## src/rtl/serial_parallel_rx_n.sv

```systemverilog
// serial_parallel_rx_n: multi-lane serial-to-parallel receiver.
// Each lane independently hunts for the COM symbol and locks after LOCK_COUNT
// aligned commas. Once locked it delivers data words with a valid strobe,
// suppressing COM and IDLE words. Misaligned commas seen while locked are
// counted. Reaching LOCK_COUNT of them forces a realign onto the offending
// comma and raises a one-cycle lock_err pulse.
module serial_parallel_rx_n #(
    parameter int               WIDTH      = 8,
    parameter int               LANES      = 4,
    parameter logic [WIDTH-1:0] COM        = 8'hBC,
    parameter logic [WIDTH-1:0] IDLE       = 8'h7C,
    parameter int               LOCK_COUNT = 4,
    parameter bit               MSB_FIRST  = 1'b1
) (
    input  logic                   clk_32f,
    input  logic                   reset,
    input  logic [LANES-1:0]       data_in_serial,
    output logic [LANES*WIDTH-1:0] data_out,
    output logic [LANES-1:0]       valid_out,
    output logic [LANES-1:0]       lane_active,
    output logic                   active,
    output logic [LANES-1:0]       lock_err
);

    // Bit position within a word.
    localparam int BCW = $clog2(WIDTH);
    // Comma counters must be able to hold LOCK_COUNT itself.
    localparam int CCW = $clog2(LOCK_COUNT + 1);

    typedef enum logic [1:0] {
        HUNT    = 2'd0,
        LOCKING = 2'd1,
        ACTIVE  = 2'd2
    } state_t;

    genvar gi;
    generate
        for (gi = 0; gi < LANES; gi++) begin : g_lane
            state_t           state_reg;
            logic [WIDTH-1:0] sr_reg;
            logic [WIDTH-1:0] sr_next;
            logic [WIDTH-1:0] word_reg;
            logic [BCW-1:0]   bit_cnt_reg;
            logic [BCW-1:0]   bit_cnt_next;
            logic [CCW-1:0]   com_cnt_reg;
            logic [CCW-1:0]   mis_cnt_reg;
            logic             valid_reg;
            logic             err_reg;
            logic             boundary;
            logic             is_com;
            logic             is_idle;
            logic             com_limit;
            logic             mis_limit;

            // Shift in the current serial bit; all matching uses this value.
            if (MSB_FIRST) begin : g_msb
                assign sr_next = {sr_reg[WIDTH-2:0], data_in_serial[gi]};
            end else begin : g_lsb
                assign sr_next = {data_in_serial[gi], sr_reg[WIDTH-1:1]};
            end

            // Word boundary is the last bit slot of an aligned word.
            assign boundary     = (bit_cnt_reg == BCW'(WIDTH - 1));
            assign bit_cnt_next = boundary ? '0 : bit_cnt_reg + 1'b1;
            assign is_com       = (sr_next == COM);
            assign is_idle      = (sr_next == IDLE);
            // Compare before increment so the counter never has to exceed LOCK_COUNT.
            assign com_limit    = (com_cnt_reg >= CCW'(LOCK_COUNT - 1));
            assign mis_limit    = (mis_cnt_reg >= CCW'(LOCK_COUNT - 1));

            // Per-lane alignment FSM with registered data, valid and error outputs.
            always_ff @(posedge clk_32f or negedge reset) begin
                if (!reset) begin
                    state_reg   <= HUNT;
                    sr_reg      <= '0;
                    word_reg    <= '0;
                    bit_cnt_reg <= '0;
                    com_cnt_reg <= '0;
                    mis_cnt_reg <= '0;
                    valid_reg   <= 1'b0;
                    err_reg     <= 1'b0;
                end else begin
                    sr_reg  <= sr_next;
                    err_reg <= 1'b0;
                    case (state_reg)
                        HUNT: begin
                            bit_cnt_reg <= '0;
                            valid_reg   <= 1'b0;
                            if (is_com) begin
                                com_cnt_reg <= CCW'(1);
                                if (LOCK_COUNT == 1) begin
                                    state_reg   <= ACTIVE;
                                    mis_cnt_reg <= '0;
                                end else begin
                                    state_reg <= LOCKING;
                                end
                            end
                        end

                        LOCKING: begin
                            bit_cnt_reg <= bit_cnt_next;
                            valid_reg   <= 1'b0;
                            if (boundary) begin
                                if (is_com) begin
                                    if (com_limit) begin
                                        state_reg   <= ACTIVE;
                                        mis_cnt_reg <= '0;
                                    end else begin
                                        com_cnt_reg <= com_cnt_reg + 1'b1;
                                    end
                                end else begin
                                    state_reg   <= HUNT;
                                    com_cnt_reg <= '0;
                                end
                            end else if (is_com) begin
                                // A comma off the expected grid restarts the lock on it.
                                com_cnt_reg <= CCW'(1);
                                bit_cnt_reg <= '0;
                            end
                        end

                        ACTIVE: begin
                            bit_cnt_reg <= bit_cnt_next;
                            if (boundary) begin
                                if (is_com) begin
                                    valid_reg   <= 1'b0;
                                    mis_cnt_reg <= '0;
                                end else if (is_idle) begin
                                    valid_reg <= 1'b0;
                                end else begin
                                    word_reg  <= sr_next;
                                    valid_reg <= 1'b1;
                                end
                            end else if (is_com) begin
                                if (mis_limit) begin
                                    // Too many misaligned commas: realign onto this one.
                                    state_reg   <= LOCKING;
                                    com_cnt_reg <= CCW'(1);
                                    mis_cnt_reg <= '0;
                                    bit_cnt_reg <= '0;
                                    valid_reg   <= 1'b0;
                                    err_reg     <= 1'b1;
                                end else begin
                                    mis_cnt_reg <= mis_cnt_reg + 1'b1;
                                end
                            end
                        end

                        default: begin
                            state_reg   <= HUNT;
                            bit_cnt_reg <= '0;
                            com_cnt_reg <= '0;
                            mis_cnt_reg <= '0;
                            valid_reg   <= 1'b0;
                        end
                    endcase
                end
            end

            assign data_out[gi*WIDTH +: WIDTH] = word_reg;
            assign valid_out[gi]               = valid_reg;
            assign lock_err[gi]                = err_reg;
            assign lane_active[gi]             = (state_reg == ACTIVE);
        end
    endgenerate

    // Link is up only when every lane is locked; no extra latency.
    assign active = &lane_active;

endmodule

```

## config.mk

```make
export PLATFORM = asap7
export DESIGN_NAME = serial_parallel_rx_n
export DESIGN_NICKNAME = d
export VERILOG_FILES = /design/src/rtl/serial_parallel_rx_n.sv
export SDC_FILE = /design/constraint.sdc
export NUM_CORES = 1
export LEC_CHECK = 0
export BUFFER_PORTS_ARGS = -buffer_cell BUFx4_ASAP7_75t_R
export CAP_MARGIN = 10
export CELL_PAD_IN_SITES_DETAIL_PLACEMENT = 1
export CELL_PAD_IN_SITES_GLOBAL_PLACEMENT = 2
export CORE_MARGIN = 0.5
export CORE_UTILIZATION = 41
export CORNER = BC
export CTS_CLUSTER_SIZE = 24
export DETAILED_ROUTE_END_ITERATION = 7
export GPL_TIMING_DRIVEN = 0
export PLACE_DENSITY_LB_ADDON = 0.1
export SYNTH_ARGS = -nofsm -noshare
export SYNTH_HDL_FRONTEND = slang
export SYNTH_SLANG_ARGS = --single-unit
```

## constraint.sdc

```tcl
# times in ps, capacitances in fF
create_clock -name clk_32f -period 300 [get_ports clk_32f]
set_input_delay 75 -clock clk_32f [delete_from_list [all_inputs] [get_ports clk_32f]]
set_output_delay 75 -clock clk_32f [all_outputs]
set_load 10 [all_outputs]
```

==> results of run 1 <==
routing by layer:
layer	GRT usage	vias up	routed length, um
M1	-	1954	-
M2	0.188	2950	561
M3	0.175	185	721
M4	0.0228	45	81
M5	0.0226	0	33
M6	0	0	0
M7	0	-	0
kinds of logic after synthesis:
kind of cell,synth area share
buf+inv,0.0851
compound gates,0.170
other cells,0.000565
xor+xnor,0.0207
flops,0.529
simple gates,0.195
where the power goes:
group          internal, W  switching (W)
Sequential        0.000385      0.0000290
Clock             0.000127       0.000175
Combinational    0.0000498      0.0000647
cell type report:
class / count / share of cell area
tap: 100 / 0.0318
sequential: 108 / 0.446
inverter: 96 / 0.0457
clock inverter: 3 / 0.00254
tie: 108 / 0.0514
buffer: 30 / 0.0260
multi-input combinational: 287 / 0.325
timing repair buffer: 50 / 0.0556
clock buffer: 12 / 0.0159
worst max path at each step:
stage                            from  depth (start not counted)  slack [ps]                     to
6_report       g_lane[0].state_reg[1]                          4          16                 active
2_1_floorplan  g_lane[1].state_reg[1]                          4          68                 active
3_3_place_gp        data_in_serial[3]                          6          45  g_lane[3].word_reg[4]
4_1_cts        g_lane[0].state_reg[1]                          4          15                 active
5_1_grt        g_lane[0].state_reg[1]                          4           7                 active
3_5_place_dp        data_in_serial[3]                          6          44  g_lane[3].word_reg[6]
worst max-delay path, stage by stage (launching register included):
cell and delay [ps]:
DFFASRHQNx1 62, INVx1 22, AND2x2 22, AND4x1 24
BUFx4 26
cells in the mapped netlist, types with 8 or more instances:
cell and n:
OAI21x1 10, AND3x1 21, NAND2x1 38, OA21x2 55, OA211x2 9, OR2x2 10
BUFx2 24, DFFASRHQNx1 108, AO21x1 16, AND4x1 8, AND2x2 26, OR4x1 9
OR5x1 12, NOR2x1 13, OR3x1 9, INVx1 96
per-stage QoR:
stage | hold slack [ps] | instance area, um2
2_1_floorplan | 33.8 | 82.1
3_3_place_gp | 35.1 | 90.1
3_5_place_dp | 36.1 | 90.1
4_1_cts | 24.9 | 91.8
5_1_grt | 22.4 | 91.8
6_report | 26.5 | 91.8
==> results.toml, run 1 <==
[job]
cap_violations = 0

[floorplanning]
dieHeight_um = 14.7
initial_core_util = 0.420
fp.dieW_um = 14.7
core_um2 = 184
ios = 51
core.rowCount = 50
dieArea_um2 = 217

[placed_design]
place.gp.congestion = 0.542
placed_cells = 779
hpwl_um = 1020
place_ws_ps = 43.5
numPortBuffers = 50

[setup_path]
path_max_fanout = 7
reg2reg_slack_ps = 63
cp-start-kind = "register"
path_class = "reg2out"
ff2ff_path_depth = 8
arrival_ps = 209
cp-end-kind = "output port"
rr_startpoint = "g_lane[0].sr_reg[2]"
rr_endpoint = "g_lane[0].word_reg[2]"
critPathRequiredTime_ps = 225

[clocking]
htree_levels = 3
cts_tree = "done"
hold_buffers = 0
clockBufferDepth = 2
clkTransAtPathRegs_ps = 24
cts_root_buffer = "BUFx4"
cts_setup_buffers = 0
post_cts_resized = 0
cts_sinks = 108
clk_latency_ps = 50
numCtsBuffers = 9

[sta]
hold_viol_final = 0
min_period_ps = 284
setup_ws_ps = 16.2
fmax_mhz = 3520
worst_pin_slew_ps = 264
finalMaxSlewViolations = 0
rsz0062_at_grt = "false"
setup_viol = 0
maxSlewHeadroom = 0.175
finalCritPeriodShare = 0.946
finalSetupTns_ps = 0
finClkSkew_ps = 4.04

[power]
p_total_w = 0.000830
p_per_area_nw_per_um2 = 9040
power_leakage_nw = 48.5
ir_worst_vdd_mv = 2.54

[synthesis]
ys_ff_latch = 108
ys.flop_type = "DFFASRHQNx1"
async_reset_ff_frac = 1.00
synth-seq-area-share = 0.529
synth.area.top_cells = "DFFASRHQNx1 (53%), OA21x2 (7.2%), INVx1 (5.4%), NAND2x1 (4.3%), AND2x2 (2.9%)"
yosysTopAreaCell = "DFFASRHQNx1"
ys_types = 39
syn_area_um2 = 77.4
syn_inst = 522
synth_top_area_share = 0.529
syn_area_per_cell_um2 = 0.148
ys_warn_count = 1

[hold_path]
hold_depth = 1
hp-start = "data_in_serial[0]"
min_path_type = "in2reg"
min_to = "g_lane[0].sr_reg[0]"

[final_layout]
final_cell_mix = "DFFASRHQNx1 (108), TIEHIx1 (108), INVx1 (96), BUFx4 (59), OA21x2 (55)"
area_growth_syn_to_layout_pct = 18.6
largest_register_ffs = 32
seqCellArea_um2 = 40.9
final_util = 0.498
fillers = 1224
post_route_cells_drive_above_1_share = 0.308
nets = 696
finalNonFillerCells = 794
n_antenna_cell = 0
multi_input_area_um2 = 29.9

[global_route]
grt_pass1_wl_um = 2350
grt_pass1_vias = 5071
grt_use_total = 0.0836
grt_overflow_total = 0
grt_max_degree = 109

[detailed_routing]
drc = 0
routed-via-count = 5134
drt_iter0_markers = 164
detail-route-antenna-nets = 0
vias_per_cell = 6.47
first_pass_iters = 4
wl_per_cell_um = 1.76
wl_um = 1400

[outcome]
outcome = "completed"
Note: power is estimated with default switching activity, not from simulation.
==> inputs of run 2 (changes only) <==
Settings changed: PLACE_DENSITY set to 0.88, PLACE_DENSITY_LB_ADDON 0.1 to not set.
==> results.toml, run 2 (same netlist as run 1, synthesis figures left out) <==
[sta]
finalMaxSlewViolations = 0
fmax_mhz = 3620
hold_viol_final = 0
min_period_ps = 276
finalCritPeriodShare = 0.921
worst_pin_slew_ps = 220
finClkSkew_ps = 4.00
setup_viol = 0
rsz0062_at_grt = "false"
finalSetupTns_ps = 0
maxSlewHeadroom = 0.312

[global_route]
grt_overflow_total = 0
grt_use_total = 0.0827
grt_pass1_vias = 5109
grt_pass1_wl_um = 2330
grt_max_degree = 109

[power]
p_per_area_nw_per_um2 = 8870
ir_worst_vdd_mv = 3.02
power_leakage_nw = 48.3
p_total_w = 0.000813

[floorplanning]
fp.dieW_um = 14.7
dieHeight_um = 14.7
core.rowCount = 50
initial_core_util = 0.420
dieArea_um2 = 217
core_um2 = 184
ios = 51

[outcome]
outcome = "completed"

[detailed_routing]
drc = 0
vias_per_cell = 6.47
detail-route-antenna-nets = 0
wl_um = 1400
wl_m3_um = 728
wl_per_cell_um = 1.76
first_pass_iters = 4
m4WireLength_um = 65
drt_iter0_markers = 141
routed-via-count = 5137
wl_m2_um = 559

[clocking]
post_cts_resized = 0
cts_sinks = 108
cts_root_buffer = "BUFx4"
htree_levels = 3
numCtsBuffers = 9
clockBufferDepth = 2
cts_tree = "done"
hold_buffers = 0
cts_setup_buffers = 0
clkTransAtPathRegs_ps = 23
clk_latency_ps = 50

[setup_path]
path_max_fanout = 9
slowest_delay_ps = 41
arrival_ps = 201
ff2ff_path_depth = 8
critPathRequiredTime_ps = 225
reg2reg_slack_ps = 67
crit_slowest_cell = "DFFASRHQNx1"
critical_path.top_delay_family = "buffers and inverters"
crit_chain = "BUFx2 -> INVx1 -> AND2x2 -> AND4x1 -> BUFx4"
cp-start-kind = "register"
rr_endpoint = "g_lane[0].word_reg[2]"
rr_startpoint = "g_lane[0].sr_reg[2]"
cp-end-kind = "output port"
cp_num_buf_inv = 3
path_class = "reg2out"

[hold_path]
hp-start = "data_in_serial[0]"
hold_depth = 1
min_path_type = "in2reg"
min_to = "g_lane[0].sr_reg[0]"

[final_layout]
area_growth_syn_to_layout_pct = 18.4
nets = 696
final_cell_mix = "DFFASRHQNx1 (108), TIEHIx1 (108), INVx1 (96), BUFx4 (59), OA21x2 (55)"
n_antenna_cell = 0
largest_register_ffs = 32
post_route_cells_drive_above_1_share = 0.308

[placed_design]
numPortBuffers = 50
hpwl_um = 1020
place.gp.congestion = 0.527

[job]
cap_violations = 0
run 2: cell count changes in the layout (fill, tap and decap cells not counted), sizes merged:
cell  delta
BUF      +2
INV      -2
run 2: power breakdown:
part	internal [W]	leakage, nW	switching [W]
logic	0.0000498	35.4	0.0000646
registers	0.000385	11.7	0.0000290
clock network	0.000117	1.19	0.000169
run 2: how the worst max path moves through the flow:
stage | start | to | slack, ps | depth (start not counted)
CTS | g_lane[0].state_reg[1] | active | 20 | 4
detailed placement | data_in_serial[3] | g_lane[3].word_reg[6] | 45 | 6
floorplan | g_lane[1].state_reg[1] | active | 68 | 4
finish | g_lane[1].state_reg[1] | active | 24 | 5
global placement | data_in_serial[3] | g_lane[3].word_reg[7] | 45 | 6
global route | g_lane[0].state_reg[1] | active | 15 | 4
run 2: per-layer routing:
layer	vias to the layer above	GRT usage	part of all wire
M1	1954	-	-
M2	2968	0.186	0.40
M5	0	0.0301	0.032
M3	166	0.172	0.52
M6	0	0	0
M7	-	0	0
M4	49	0.0160	0.046
run 2: area by class of cell:
type | instances | area (um2)
Buffer | 30 | 2.39
Sequential cell | 108 | 40.9
Fill cell | 1229 | 92.7
Timing Repair Buffer | 50 | 5.10
Clock buffer | 14 | 1.49
Tie cell | 108 | 4.72
Clock inverter | 1 | 0.0875
Inverter | 96 | 4.20
Tap cell | 100 | 2.92
Multi-Input combinational cell | 287 | 29.9
run 2: per-stage QoR:
stage	area [um2]	setup slack (ps)	hold slack (ps)	instances	utilization
after floorplan	82.1	68.3	33.8	629	-
after global placement	90.1	44.6	35.3	779	0.489
after detailed placement	90.1	45.1	35.4	779	0.489
after CTS	91.7	20.2	25.6	794	0.497
after global routing	91.7	14.8	24.4	794	0.497
final	91.7	23.8	27.8	794	0.497
run 2: worst register-to-register path: stages, from the launching register on:
cell         delay (ps)
DFFASRHQNx1          54
OR2x2                23
OR5x1                32
BUFx2                22
OA21x2               20
BUFx2                21
BUFx3                23
NAND2x1              12
OA21x2               17
==> inputs of run 3 (changes only) <==
Settings changed: PLACE_DENSITY 0.88 to not set, PLACE_DENSITY_LB_ADDON set to 0.2.
==> results.toml, run 3 (same netlist as run 1, synthesis figures left out) <==
[outcome]
outcome = "completed"

[final_layout]
largest_register_ffs = 32
final_util = 0.499
nets = 696
area_growth_syn_to_layout_pct = 18.8
design_area_um2 = 92.0
finalNonFillerCells = 793
post_route_cells_drive_above_1_share = 0.307
final_cell_mix = "DFFASRHQNx1 (108), TIEHIx1 (108), INVx1 (96), BUFx4 (59), OA21x2 (55)"
n_antenna_cell = 0

[clocking]
hold_buffers = 0
cts_sinks = 108
cts_setup_buffers = 0
numCtsBuffers = 9
cts_tree = "done"
post_cts_resized = 0
clkTransAtPathRegs_ps = 23
htree_levels = 3
clk_latency_ps = 50
cts_root_buffer = "BUFx4"
clockBufferDepth = 2

[detailed_routing]
drt_iter0_markers = 156
wl_m3_um = 731
wl_m2_um = 558
m4WireLength_um = 72
wl_per_cell_um = 1.77
detail-route-antenna-nets = 0
routed-via-count = 5158
drc = 0
first_pass_iters = 3
wl_um = 1400
vias_per_cell = 6.50

[power]
power_leakage_nw = 48.7
p_per_area_nw_per_um2 = 9300
ir_worst_vdd_mv = 3.30

[sta]
finClkSkew_ps = 4.42
finalCritPeriodShare = 0.928
fmax_mhz = 3590
setup_ws_ps = 21.7
setup_viol = 0
finalSetupTns_ps = 0
min_period_ps = 278
rsz0062_at_grt = "false"
worst_pin_slew_ps = 269
finalMaxSlewViolations = 0
hold_viol_final = 0
maxSlewHeadroom = 0.158

[setup_path]
critPathRequiredTime_ps = 225
slowest_delay_ps = 41
cp_num_buf_inv = 3
reg2reg_slack_ps = 62
cp-end-kind = "output port"
arrival_ps = 203
critical_path.top_delay_family = "buffers and inverters"
crit_chain = "BUFx2 -> INVx1 -> AND2x4 -> AND4x1 -> BUFx4"
cp-start-kind = "register"
crit_slowest_cell = "DFFASRHQNx1"
path_class = "reg2out"
path_max_fanout = 10

[floorplanning]
ios = 51
dieArea_um2 = 217
initial_core_util = 0.420
core_um2 = 184
core.rowCount = 50
dieHeight_um = 14.7
fp.dieW_um = 14.7

[placed_design]
place.gp.congestion = 0.528
numPortBuffers = 50
placed_cells = 779
placed_area_um2 = 90.1
hpwl_um = 1010
place_ws_ps = 46.5

[hold_path]
min_path_type = "in2reg"

[global_route]
grt_use_total = 0.0823
grt_overflow_total = 0
grt_max_degree = 109
grt_pass1_wl_um = 2320
grt_pass1_vias = 4962

[job]
cap_violations = 0
-- run 3: changes by cell type in the layout (fill, tap and decap cells not counted) --
cell	delta
BUFx12	+3
BUFx2	-2
BUFx8	-1
INVx4	-1
-- run 3: worst paths after layout --
path,cells after the start,end,startpoint
setup / recovery,5,active,g_lane[2].state_reg[1]
hold / removal,1,g_lane[0].sr_reg[0],data_in_serial[0]
setup reg to reg,8,g_lane[0].word_reg[2],g_lane[0].sr_reg[2]
hold reg to reg,1,g_lane[3].sr_reg[2],g_lane[3].sr_reg[1]
max in group asynchronous,1,g_lane[3].com_cnt_reg[2],reset
min in group asynchronous,1,g_lane[1].word_reg[4],reset
-- run 3: final cells by class --
| type | instances | area, um2 |
|---|---|---|
| tap | 100 | 2.92 |
| timing repair buffer | 50 | 5.10 |
| clock buffer | 14 | 1.87 |
| sequential | 108 | 40.9 |
| inverter | 96 | 4.20 |
| fill | 1244 | 92.4 |
| buffer | 30 | 2.39 |
| tie | 108 | 4.72 |
| multi-input combinational | 287 | 29.9 |
-- run 3: report_power, final --
| group | total (W) | internal (W) | switching, W |
|---|---|---|---|
| sequential | 0.000414 | 0.000385 | 0.0000291 |
| combinational | 0.000115 | 0.0000498 | 0.0000649 |
| clock | 0.000327 | 0.000159 | 0.000168 |
-- run 3: worst register-to-register path: stages, from the launching register on --
cell and delay [ps]:
DFFASRHQNx1 55, OR2x2 23, OR5x1 32, BUFx2 22, OA21x2 19, BUFx2 21
BUFx3 24, NAND2x1 12, OA21x2 17
-- run 3: stage by stage --
stage / hold WS (ps) / total power (W)
4_1_cts: 25.6 / 0.000863
5_1_grt: 24.2 / 0.000886
3_3_place_gp: 35.5 / 0.000537
3_5_place_dp: 35.7 / 0.000539
6_report: 27.5 / 0.000855
2_1_floorplan: 33.8 / 0.000514
-- run 3: per-layer routing --
| metal | part of all wire | track usage | vias to the layer above |
|---|---|---|---|
| M3 | 0.52 | 0.168 | 201 |
| M2 | 0.40 | 0.192 | 2961 |
| M7 | 0 | 0 | - |
| M4 | 0.051 | 0.0160 | 43 |
| M1 | - | - | 1953 |
| M5 | 0.027 | 0.0276 | 0 |
| M6 | 0 | 0 | 0 |
